**config.mk**
```make
export PLATFORM = asap7
export DESIGN_NAME = trace_buffer_ctrl
export DESIGN_NICKNAME = d
export VERILOG_FILES = /design/src/rtl/trace_buffer_ctrl.sv
export SDC_FILE = /design/constraint.sdc
export NUM_CORES = 1
export LEC_CHECK = 0
export BUFFER_PORTS_ARGS = -buffer_cell BUFx2_ASAP7_75t_R
export CAP_MARGIN = 20
export CORE_AREA = 1 1 18 16.6
export CORNER = BC
export CTS_BUF_LIST = BUFx8_ASAP7_75t_R BUFx16f_ASAP7_75t_R
export DETAILED_ROUTE_END_ITERATION = 12
export DIE_AREA = 0 0 19 17.6
export SETUP_SLACK_MARGIN = 30.0
export SLEW_MARGIN = 40
export SYNTH_ARGS = -nofsm -noshare
export SYNTH_HDL_FRONTEND = slang
export SYNTH_SLANG_ARGS = --single-unit
```
**constraint.sdc**
```tcl
# times in ps, capacitances in fF
create_clock -name clk -period 229 [get_ports clk]
set_input_delay 34.35 -clock clk [delete_from_list [all_inputs] [get_ports clk]]
set_output_delay 34.35 -clock clk [all_outputs]
set_load 5 [all_outputs]
```
**src/rtl/trace_buffer_ctrl.sv**
```systemverilog
// -----------------------------------------------------------------------------
// trace_buffer_ctrl
//
// Capture/readout controller in front of a dual-port block RAM. Trace words
// are written through RAM port 0 in arrival order as a ring. On a dump
// request the stored words are read oldest-first through RAM port 1 and
// presented on a valid/ready stream through a 2-entry output buffer.
//
// Build option:
//   TRACE_WRAP_EN  defined   : ring mode, a full buffer overwrites the oldest
//                              word and the dump starts at the write pointer.
//                  undefined : stop-when-full, events on a full buffer are
//                              dropped and the dump always starts at 0.
//   In both modes 'overrun' is a sticky flag set by the first lost word.
//
// Ports:
//   clk, rst          clock, synchronous active-high reset
//   arm, stop, dump   control pulses (clear+capture / end capture / readout)
//   ev_valid, ev_data incoming trace words, no backpressure
//   ram_*0            RAM port 0 (write side), registered strobes
//   ram_*1, ram_q1    RAM port 1 (read side), read data one cycle after ce
//   out_valid/ready   readout stream handshake, out_data is the buffer head
//   busy              high in CAPTURE or DUMP
//   count             words stored, 0..2**AddrWidth
//   overrun           sticky lost-word flag
// -----------------------------------------------------------------------------
module trace_buffer_ctrl #(
    parameter int DataWidth = 32,
    parameter int AddrWidth = 10
) (
    input  logic                 clk,
    input  logic                 rst,
    input  logic                 arm,
    input  logic                 stop,
    input  logic                 dump,
    input  logic                 ev_valid,
    input  logic [DataWidth-1:0] ev_data,
    output logic [AddrWidth-1:0] ram_addr0,
    output logic [DataWidth-1:0] ram_data0,
    output logic                 ram_ce0,
    output logic                 ram_we0,
    output logic [AddrWidth-1:0] ram_addr1,
    output logic                 ram_ce1,
    output logic                 ram_we1,
    input  logic [DataWidth-1:0] ram_q1,
    output logic                 out_valid,
    output logic [DataWidth-1:0] out_data,
    input  logic                 out_ready,
    output logic                 busy,
    output logic [AddrWidth:0]   count,
    output logic                 overrun
);

    typedef enum logic [1:0] {
        IDLE    = 2'd0,
        CAPTURE = 2'd1,
        DUMP    = 2'd2
    } state_t;

    localparam logic [AddrWidth:0] Depth = {1'b1, {AddrWidth{1'b0}}};

    state_t               state;
    state_t               next_state;

    logic [AddrWidth-1:0] wr_ptr;
    logic [AddrWidth-1:0] rd_ptr;
    logic [AddrWidth:0]   remaining;
    logic                 in_flight;

    logic [DataWidth-1:0] obuf [2];
    logic                 obuf_wr;
    logic                 obuf_rd;
    logic [1:0]           obuf_occ;

    logic                 full;
    logic                 pop;
    logic [1:0]           pending;
    logic                 issue;
    logic                 start_arm;
    logic                 start_dump;
    logic                 ev_take;
    logic                 accept;
    logic                 lost;
    logic                 dump_done;

    assign full      = (count == Depth);
    assign out_valid = (obuf_occ != 2'd0);
    assign out_data  = out_valid ? obuf[obuf_rd] : '0;
    assign pop       = out_valid && out_ready;

    // Readout finishes when nothing is left to issue, nothing is in flight
    // and the buffer empties on this cycle's handshake.
    assign dump_done = (remaining == '0) && !in_flight &&
                       ((obuf_occ == 2'd0) || ((obuf_occ == 2'd1) && pop));

    // -------------------------------------------------------------------------
    // State register
    // -------------------------------------------------------------------------
    always_ff @(posedge clk) begin
        // NOTE: sequential state uses non-blocking assignments so every
        // register samples the pre-edge values of the others.
        if (rst) begin
            state <= IDLE;
        end else begin
            state <= next_state;
        end
    end

    // -------------------------------------------------------------------------
    // Next-state logic
    // -------------------------------------------------------------------------
    always_comb begin
        // NOTE: default assignment first so no path leaves next_state
        // unassigned and infers a latch.
        next_state = state;
        unique case (state)
            IDLE: begin
                if (arm) begin
                    next_state = CAPTURE;
                end else if (dump) begin
                    next_state = DUMP;
                end
            end
            CAPTURE: begin
                if (arm) begin
                    next_state = CAPTURE;
                end else if (stop) begin
                    next_state = IDLE;
                end
            end
            DUMP: begin
                if (dump_done) begin
                    next_state = IDLE;
                end
            end
            default: next_state = IDLE;
        endcase
    end

    // -------------------------------------------------------------------------
    // Output / control decode
    // -------------------------------------------------------------------------
    always_comb begin
        busy       = (state != IDLE);
        start_arm  = arm && (state != DUMP);
        start_dump = dump && !arm && (state == IDLE);
        // An arm in CAPTURE restarts the buffer; a coincident event is not kept.
        ev_take    = (state == CAPTURE) && ev_valid && !arm;

        // Occupancy counts the slot freed by this cycle's handshake so a
        // steady ready stream sustains one word per cycle.
        pending    = obuf_occ - {1'b0, pop} + {1'b0, in_flight};
        issue      = (state == DUMP) && (remaining != '0) && (pending < 2'd2);

        ram_ce1    = issue;
        ram_addr1  = rd_ptr;
        ram_we1    = 1'b0;

`ifdef TRACE_WRAP_EN
        accept     = ev_take;
        lost       = ev_take && full;
`else
        accept     = ev_take && !full;
        lost       = ev_take && full;
`endif
    end

    // -------------------------------------------------------------------------
    // Capture and readout datapath
    // -------------------------------------------------------------------------
    always_ff @(posedge clk) begin
        if (rst) begin
            wr_ptr    <= '0;
            rd_ptr    <= '0;
            count     <= '0;
            overrun   <= 1'b0;
            remaining <= '0;
            in_flight <= 1'b0;
            obuf_wr   <= 1'b0;
            obuf_rd   <= 1'b0;
            obuf_occ  <= 2'd0;
            ram_ce0   <= 1'b0;
            ram_we0   <= 1'b0;
            ram_addr0 <= '0;
            ram_data0 <= '0;
        end else begin
            // Write strobes are registered: high in the cycle after the event.
            ram_ce0 <= accept;
            ram_we0 <= accept;
            if (accept) begin
                ram_addr0 <= wr_ptr;
                ram_data0 <= ev_data;
                wr_ptr    <= wr_ptr + 1'b1;
                if (!full) begin
                    count <= count + 1'b1;
                end
            end
            if (lost) begin
                overrun <= 1'b1;
            end
            if (start_arm) begin
                wr_ptr  <= '0;
                count   <= '0;
                overrun <= 1'b0;
            end

            if (start_dump) begin
`ifdef TRACE_WRAP_EN
                // A full ring that has wrapped holds its oldest word at wr_ptr.
                rd_ptr <= full ? wr_ptr : '0;
`else
                rd_ptr <= '0;
`endif
                remaining <= count;
            end else if (issue) begin
                rd_ptr    <= rd_ptr + 1'b1;
                remaining <= remaining - 1'b1;
            end

            in_flight <= issue;
            if (in_flight) begin
                obuf_wr <= ~obuf_wr;
            end
            if (pop) begin
                obuf_rd <= ~obuf_rd;
            end
            obuf_occ <= obuf_occ + {1'b0, in_flight} - {1'b0, pop};
        end
    end

    // NOTE: buffer storage is not reset; occupancy and the out_data gating
    // make stale contents invisible, so only control state needs reset.
    always_ff @(posedge clk) begin
        if (in_flight) begin
            obuf[obuf_wr] <= ram_q1;
        end
    end

endmodule

```
==> results.json, run 1 <==
{
  "power_w": 0.00323,
  "grt_pass1_vias": 7255,
  "syn_nets": 875,
  "grt.total_usage_pct": 8.12,
  "synth_area_per_cell_sq_um": 0.128,
  "vias_per_cell": 6.64,
  "fin_area_sq_um": 138,
  "drcViolationCount": 0,
  "leakage_nw": 101,
  "grt_max_degree": 49,
  "finalSetupViolations": 33,
  "path_class": "flip-flop to output port",
  "top_usage_layer": "M2",
  "ir_worst_vdd_v": 0.00906,
  "core_sq_um": 261,
  "outcome": "finished with violations",
  "dp_hpwl_mm": 1.49,
  "io_pins": 173,
  "cts_buffer_depth": 2,
  "finalCriticalPeriod_ps": 239,
  "m2_usage_pct": 19.8,
  "cts.sinks": 158,
  "synth.top_cell.area_share_pct": 44.9,
  "slew_headroom_pct": 73.2,
  "grt_overflow_total": 0,
  "synth_seq_area_share_pct": 44.9,
  "ant_nets": 0,
  "use_m3_pct": 14.5,
  "timing.final.crit_share_pct": 104,
  "route.vias.total": 7853,
  "route.m3.wl_um": 987,
  "drt-total-wl_mm": 2.28,
  "final_common_cell": "BUFx2",
  "drv_slew": 0,
  "grt_pass1_wl_mm": 3.51,
  "area_growth_syn_to_layout_pct": 34.4,
  "gp_congestion": 0.522,
  "setup_ws_ps": -9.91,
  "ff2ff_setup_slack_ps": 9,
  "drt_iter0_drc": 194,
  "cts_root_buf": "BUFx8",
  "crit_path_end_kind": "output port",
  "die_y_um": 17.6,
  "worstMarginPinSlew_ps": 85.6,
  "synth_flop_cell": "DFFHQNx1",
  "cts_tree": "built",
  "dpl-instance-area_sq_um": 118,
  "hold_viol_final": 0,
  "wl_m2_um": 973,
  "use_m4_pct": 2.49,
  "synthDistinctLibCells": 33,
  "maxCapViolCount": 0,
  "wire_per_inst_um": 1.93,
  "synth-seq-cells": 158,
  "io_buffer_count": 171,
  "yosysTopAreaCell": "DFFHQNx1",
  "fin_skew_ps": 5.50,
  "hold_path_class": "primary input to flip-flop",
  "final_nets": 1127,
  "arrival_ps": 205,
  "synthCells": 804,
  "antenna_cells": 0,
  "fin_setup_tns_ps": -80.3,
  "critPathLaunchType": "flip-flop",
  "clk_latency_ps": 60,
  "synthTopCellsByArea": "DFFHQNx1 (45%), OA211x2 (10%), NOR2x1 (6.6%)",
  "cellPowerDensity_nw_per_um2": 23400,
  "rows": 57,
  "synthArstFlopShare_pct": 0,
  "fp.dieW_um": 19,
  "holdWs_ps": 1.62,
  "violations": "setup timing",
  "critPathMaxFanout": 3,
  "synth_area_sq_um": 103,
  "first_pass_iters": 3,
  "yosysWarnings": 1,
  "clk_pin_slew_ps": 11,
  "die_area_sq_um": 334,
  "ctsHtreeMaxLevel": 4,
  "final_layout_size_suffix_gt1_share_pct": 44.4,
  "m4_length_um": 182,
  "crit_required_ps": 195,
  "initial_core_util_pct": 39.4,
  "max_freq_mhz": 4190,
  "cts_buffers": 17,
  "layout_common_cells": "BUFx2 (183), DFFHQNx1 (156), INVx1 (109)",
  "rsz0062_at_grt": "yes"
}
==> Yosys cell counts (2+ instances only) <==
library cell and count:
XOR2x2 2, BUFx3 4, OR3x1 50, AOI211x1 4, OAI21x1 17, AND2x2 21
OR4x1 12, AO21x1 72, AND4x1 6, BUFx2 52, OR2x2 7, NAND2x1 54
OA21x2 10, AND3x1 18, NOR2x1 78, OA211x2 91, AND5x1 6, INVx1 108
XNOR2x2 6, AO32x1 5, DFFHQNx1 158, OR5x1 2, AOI21x1 10, BUFx6f 2
==> critical path: stages (launching register included) <==
cell and delay, ps:
DFFHQNx1 40, OR4x1 26, OA211x2 29, OR3x2 29, INVx5 7, BUFx6f 14
==> registers in the layout, summed over array words and instances (netlist names), named ones only <==
name	count
ram_data0	32
state	2
obuf_rd	1
ram_we0	1
count	11
wr_ptr	10
obuf_occ	2
ram_addr0	10
ram_addr1	10
in_flight	1
overrun	1
obuf	64
remaining	11
obuf_wr	1
==> power breakdown <==
group | switching, W | leakage [nW] | internal, W
Clock | 0.000533 | 7.38 | 0.000825
Combinational | 0.000222 | 67.9 | 0.000299
Sequential | 0.0000926 | 25.9 | 0.00126
Total | 0.000848 | 101 | 0.00238
==> per-stage QoR <==
stage          setup WS [ps]  utilization [%]  cells
4_1_cts                -12.2             52.0   1164
5_1_grt                -16.8             52.9   1183
3_5_place_dp            9.26             45.4   1072
3_3_place_gp            10.1             45.4   1072
6_report               -9.91             52.9   1183
2_1_floorplan           23.2                -    804
==> metal layers <==
metal / vias to the layer above / share of wire, %
M1: 3208 / -
M2: 4086 / 43
M3: 422 / 43
M4: 137 / 8.0
M5: 0 / 5.9
M6: 0 / 0
M7: - / 0
==> path summary, 6_finish.rpt <==
kind,startpoint,end,cells after the start
setup / recovery,obuf_occ[1]$_SDFF_PP0_,ram_ce1,5
hold / removal,ram_q1[30],obuf[0][30]$_DFFE_PP_,3
setup reg to reg,obuf_occ[1]$_SDFF_PP0_,remaining[5]$_SDFFE_PP0P_,10
hold reg to reg,wr_ptr[7]$_SDFFE_PP0P_,wr_ptr[7]$_SDFFE_PP0P_,1
==> logic make-up after synthesis <==
| kind of cell | share of synthesized area, % |
|---|---|
| buffers and inverters | 9.43 |
| AND/OR/NAND/NOR | 22.2 |
| XOR/XNOR | 1.25 |
| flip-flops | 44.9 |
| other | 0.0426 |
| AO/OA/AOI/OAI | 22.2 |
==> area by class of cell <==
class | count | area (sq um)
fill | 1358 | 123
multi-input combinational | 476 | 47.7
sequential | 158 | 46.1
timing repair buffer | 292 | 27.0
clock buffer | 20 | 6.27
inverter | 110 | 4.90
tap | 114 | 3.32
clock inverter | 12 | 2.70
tie | 1 | 0.0437
==> what timing repair did <==
item | in CTS | in global routing
gates resized for setup | 136 | 14
pin swaps | 21 | 8
hold buffers | 43 | 2
cloned | 9 | 2
setup buffers | 8 | 15
endpoints found under the hold margin | 66 | 2
setup endpoints to repair | 84 | 100
Note: power is estimated with default switching activity, not from simulation.
==> inputs of run 2 (changes only) <==
--- a/config.mk
+++ b/config.mk
@@ -12,6 +12,7 @@
 export CTS_BUF_LIST = BUFx8_ASAP7_75t_R BUFx16f_ASAP7_75t_R
 export DETAILED_ROUTE_END_ITERATION = 12
 export DIE_AREA = 0 0 19 17.6
+export RECOVER_POWER = 25
 export SETUP_SLACK_MARGIN = 30.0
 export SLEW_MARGIN = 40
 export SYNTH_ARGS = -nofsm -noshare
==> run 2 against run 1 <==
The flow still finishes with violations (setup timing); sequential share of layout area is essentially flat; via count about the same; cell area is 0.13% lower; die area stayed put; clock power barely moved; critical endpoint unchanged; count of clock-buffer cells in the layout did not move; largest cell class unchanged; power hardly changed; critical path type unchanged; combinational power about the same; non-clock buffer count did not move; critical path depth unchanged.
==> results.json, run 2 (synthesized netlist as in run 1, its figures left out) <==
{
  "outcome": "finished with violations",
  "violations": "setup timing",
  "dp_hpwl_mm": 1.49,
  "slew_headroom_pct": 61.3,
  "m4_length_um": 181,
  "leakage_nw": 101,
  "clk_pin_slew_ps": 11,
  "fin_skew_ps": 5.50,
  "cellPowerDensity_nw_per_um2": 23400,
  "final_common_cell": "BUFx2",
  "hold_viol_final": 0,
  "ir_worst_vdd_v": 0.00907,
  "cts_root_buf": "BUFx8",
  "critPathTopFamily": "simple AND/OR/NAND/NOR gates",
  "critPathLaunchType": "flip-flop",
  "drt-total-wl_mm": 2.28,
  "path_class": "flip-flop to output port",
  "layout_common_cells": "BUFx2 (187), DFFHQNx1 (156), INVx1 (109)",
  "topRoutingLayerUsed": "M5",
  "vias_per_cell": 6.64,
  "worstMarginPinSlew_ps": 124,
  "final_nets": 1127,
  "dpl-instance-area_sq_um": 118,
  "final_layout_size_suffix_gt1_share_pct": 44.3,
  "critPathMaxFanout": 3,
  "fin_setup_tns_ps": -81.7,
  "wire_per_inst_um": 1.92,
  "largest_register": "obuf",
  "cts_tree": "built",
  "drt_iter0_drc": 198,
  "path_buf_inv": 2,
  "clk_latency_ps": 60,
  "area_growth_syn_to_layout_pct": 34.3,
  "setup_ws_ps": -9.92,
  "rsz0062_at_grt": "yes",
  "wl_m2_um": 973,
  "core_sq_um": 261,
  "crit_required_ps": 195,
  "ant_nets": 0,
  "route.vias.total": 7854,
  "grt_pass1_wl_mm": 3.51,
  "finalCriticalPeriod_ps": 239,
  "largest_register_ffs": 64,
  "rows": 57,
  "first_pass_iters": 3,
  "grt_overflow_total": 0,
  "max_freq_mhz": 4190,
  "drv_slew": 0,
  "fin_area_sq_um": 138,
  "gp_congestion": 0.522,
  "ctsHtreeMaxLevel": 4,
  "hold_path_class": "primary input to flip-flop",
  "route.m3.wl_um": 986,
  "drcViolationCount": 0,
  "fp.dieW_um": 19,
  "grt_pass1_vias": 7255,
  "die_y_um": 17.6,
  "grt.total_usage_pct": 8.12,
  "cpPeakStageDelay_ps": 40,
  "antenna_cells": 0,
  "top_regs": "obuf: 64 flops, ram_data0: 32 flops",
  "crit_path_end_kind": "output port",
  "arrival_ps": 205,
  "initial_core_util_pct": 39.4,
  "cts_buffer_depth": 2,
  "finalSetupViolations": 33,
  "maxCapViolCount": 0,
  "crit_chain": "OR4x1 -> OA211x2 -> OR3x2 -> INVx5 -> BUFx6f",
  "cts_buffers": 17,
  "io_pins": 173,
  "io_buffer_count": 171,
  "die_area_sq_um": 334,
  "cts.sinks": 158,
  "crit_slowest_cell": "DFFHQNx1",
  "timing.final.crit_share_pct": 104,
  "grt_max_degree": 49
}
==> run 2: changes by cell type in the layout (fill, tap and decap cells not counted) <==
cell	delta
NOR2x2	-1
BUFx2	+4
BUFx3	-3
NOR2x1	+1
BUFx6f	-1
==> run 2: per-layer routing <==
metal	global-route usage (%)	vias up
M1	-	3208
M3	14.5	420
M7	0	-
M2	19.8	4089
M4	2.49	137
M5	3.26	0
M6	0	0
==> run 2: worst paths after layout <==
| kind | startpoint | to | slack [ps] | cells past startpoint |
|---|---|---|---|---|
| worst max register to register | obuf_occ[1]$_SDFF_PP0_ | remaining[5]$_SDFFE_PP0P_ | 9 | 10 |
| worst min-delay path | ram_q1[30] | obuf[0][30]$_DFFE_PP_ | 2 | 3 |
| worst max-delay path | obuf_occ[1]$_SDFF_PP0_ | ram_ce1 | -10 | 5 |
| worst min register to register | wr_ptr[7]$_SDFFE_PP0P_ | wr_ptr[7]$_SDFFE_PP0P_ | 40 | 1 |
==> run 2: report_power, final <==
group	switching, W	internal (W)
clock	0.000533	0.000825
sequential	0.0000925	0.00126
combinational	0.000222	0.000299
total	0.000848	0.00238
==> run 2: per-stage QoR <==
step | cells | util [%] | hold slack (ps) | worst slack [ps] | power [W]
floorplan | 804 | - | 37.9 | 23.2 | 0.00177
global placement | 1072 | 45.4 | 40.2 | 10.1 | 0.00185
detailed placement | 1072 | 45.4 | 40.3 | 9.26 | 0.00185
CTS | 1164 | 52.0 | 0.0496 | -12.2 | 0.00323
global route | 1183 | 52.8 | 0.105 | -16.8 | 0.00331
finish | 1183 | 52.8 | 1.61 | -9.92 | 0.00323
==> run 2: area by class of cell <==
type,instances,area [sq um]
clock buffers,20,6.27
clock inverters,12,2.70
fillers,1359,123
inverters,110,4.90
multi-input cells,476,47.6
flip-flops and latches,158,46.1
well taps,114,3.32
tie cells,1,0.0437
repair buffers,292,26.9
==> run 2: timing repair <==
action | 4_1_cts | 5_1_grt
gates cloned | 9 | 2
hold buffers | 43 | 2
endpoints found under the setup margin | 84 | 100
setup buffers | 8 | 15
endpoints found under the hold margin | 66 | 2
resized for setup | 136 | 14
pin swaps | 21 | 8
==> run 2: worst reg2reg max path: stages, from the launching register on <==
cell	delay [ps]
DFFHQNx1	40
OR4x1	27
OA211x2	29
OR3x2	29
INVx5	8
BUFx3	14
BUFx12f	14
BUFx12f	14
BUFx3	14
AOI21x1	6
AO32x1	22
==> inputs of run 3 (changes only) <==
--- a/config.mk
+++ b/config.mk
@@ -5,7 +5,7 @@
 export SDC_FILE = /design/constraint.sdc
 export NUM_CORES = 1
 export LEC_CHECK = 0
-export BUFFER_PORTS_ARGS = -buffer_cell BUFx2_ASAP7_75t_R
+export BUFFER_PORTS_ARGS = -buffer_cell BUFx3_ASAP7_75t_R
 export CAP_MARGIN = 20
 export CORE_AREA = 1 1 18 16.6
 export CORNER = BC
==> run 3 against run 2 <==
The run still ends with setup timing unresolved; clock power fell by 6%; count of clock-buffer cells in the layout fell by 3; combinational power rose by 2%; largest cell class unchanged.
==> results.json, run 3 (synthesized netlist as in run 1, its figures left out) <==
{
  "outcome": "finished with violations",
  "violations": "setup timing",
  "wl_m2_um": 954,
  "instances_no_fill": 1200,
  "fp.dieW_um": 19,
  "top_regs": "obuf: 64 flops, ram_data0: 32 flops",
  "grt_pass1_wl_mm": 3.48,
  "slew_headroom_pct": 60.0,
  "cts_tree": "built",
  "antenna_cells": 0,
  "maxCapViolCount": 0,
  "route.vias.total": 7889,
  "critPathMaxFanout": 64,
  "cts_buffer_depth": 2,
  "cell_internal_pwr_w": 0.00229,
  "finalCriticalPeriod_ps": 252,
  "area_growth_syn_to_layout_pct": 35.5,
  "ant_nets": 0,
  "drv_slew": 0,
  "gp_congestion": 0.522,
  "largest_register": "obuf",
  "critPathLaunchType": "flip-flop",
  "cellPowerDensity_nw_per_um2": 22700,
  "holdWs_ps": 1.31,
  "finalSetupViolations": 34,
  "io_pins": 173,
  "drcViolationCount": 0,
  "drt_iter0_drc": 298,
  "crit_required_ps": 195,
  "final_nets": 1144,
  "grt_pass1_vias": 7218,
  "rsz0062_at_grt": "yes",
  "fin_skew_ps": 6.02,
  "grt.total_usage_pct": 8.03,
  "final_util_pct": 53.3,
  "pwr-share-seq_pct": 42.7,
  "ctsHtreeMaxLevel": 4,
  "rows": 57,
  "route.m3.wl_mm": 1.00,
  "topRoutingLayerUsed": "M5",
  "dpl-instance-area_sq_um": 121,
  "ir_worst_vdd_v": 0.00832,
  "layout_common_cells": "BUFx3 (158), DFFHQNx1 (155), INVx1 (108)",
  "fin_area_sq_um": 139,
  "cts_buffers": 17,
  "dp_cells": 1070,
  "final_layout_size_suffix_gt1_share_pct": 45.3,
  "io_buffer_count": 171,
  "arrival_ps": 218,
  "drt-total-wl_mm": 2.25,
  "m4_length_um": 163,
  "grt_overflow_total": 0,
  "setup_ws_ps": -23.4,
  "clk_pin_slew_ps": 11,
  "leakage_nw": 104,
  "core_sq_um": 261,
  "die_y_um": 17.6,
  "vias_per_cell": 6.57,
  "die_area_sq_um": 334,
  "first_pass_iters": 4,
  "wire_per_inst_um": 1.88,
  "swShare_pct": 27.5,
  "final_common_cell": "BUFx3",
  "grt_max_degree": 65,
  "worstMarginPinSlew_ps": 128,
  "crit_path_end_kind": "output port",
  "clock_power_share_pct": 40.6,
  "hold_viol_final": 0,
  "largest_register_ffs": 64,
  "clk_latency_ps": 61,
  "dp_hpwl_mm": 1.50,
  "max_freq_mhz": 3960,
  "timing.final.crit_share_pct": 110,
  "initial_core_util_pct": 39.4,
  "path_class": "flip-flop to output port",
  "cts_root_buf": "BUFx8",
  "p_switching_w": 0.000869,
  "p_comb_share_pct": 16.7,
  "hold_path_class": "primary input to flip-flop",
  "cts.sinks": 158,
  "power_w": 0.00316
}
[run 3: what timing repair did]
action                                 CTS  global route
setup buffers                           10            18
hold buffers                            58             5
gates resized for setup                 77            35
setup endpoints to repair               90            92
gates cloned                             3             4
endpoints found under the hold margin   66             6
pin swaps                                3            33
[run 3: area by class of cell]
cell class              instances  area, sq um
tie cells                       1       0.0437
inverters                     110         4.90
clock inverters                15         2.58
fillers                      1395          122
repair buffers                310         29.6
clock buffers                  17         5.31
flip-flops and latches        158         46.1
well taps                     114         3.32
multi-input cells             475         47.3
[run 3: final timing paths]
path                                    end  slack (ps)                   start  cells after the start
setup / recovery               out_data[28]         -23               flip-flop                      3
hold / removal         obuf[0][5]$_DFFE_PP_           1               ram_q1[5]                      3
setup reg to reg  remaining[9]$_SDFFE_PP0P_           7  obuf_occ[1]$_SDFF_PP0_                      8
hold reg to reg      wr_ptr[7]$_SDFFE_PP0P_          40  wr_ptr[7]$_SDFFE_PP0P_                      1
[run 3: metrics by stage]
stage	setup WS, ps	setup TNS, ps
6_report	-23.4	-547
5_1_grt	-23.6	-673
4_1_cts	-19.7	-476
3_5_place_dp	13.6	0
3_3_place_gp	15.2	0
2_1_floorplan	23.2	0
[run 3: metal layers]
metal,GRT usage (%),vias to the layer above
M5,3.26,0
M3,14.7,397
M1,-,3239
M2,19.1,4125
M4,2.48,128
M6,0,0
M7,0,-
[run 3: power by group through the flow]
| stage | Sequential [W] | Combinational [W] | Clock (W) |
|---|---|---|---|
| 3_3_place_gp | 0.00138 | 0.000483 | 0 |
| 2_1_floorplan | 0.00138 | 0.000390 | 0 |
| 5_1_grt | 0.00136 | 0.000556 | 0.00133 |
| 6_report | 0.00135 | 0.000529 | 0.00128 |
| 3_5_place_dp | 0.00138 | 0.000483 | 0 |
| 4_1_cts | 0.00135 | 0.000515 | 0.00129 |
[run 3: critical path, cell delays in order, from the launching register on]
cell      delay, ps
DFFHQNx2         41
BUFx10           24
OA211x2          45
BUFx6f           15
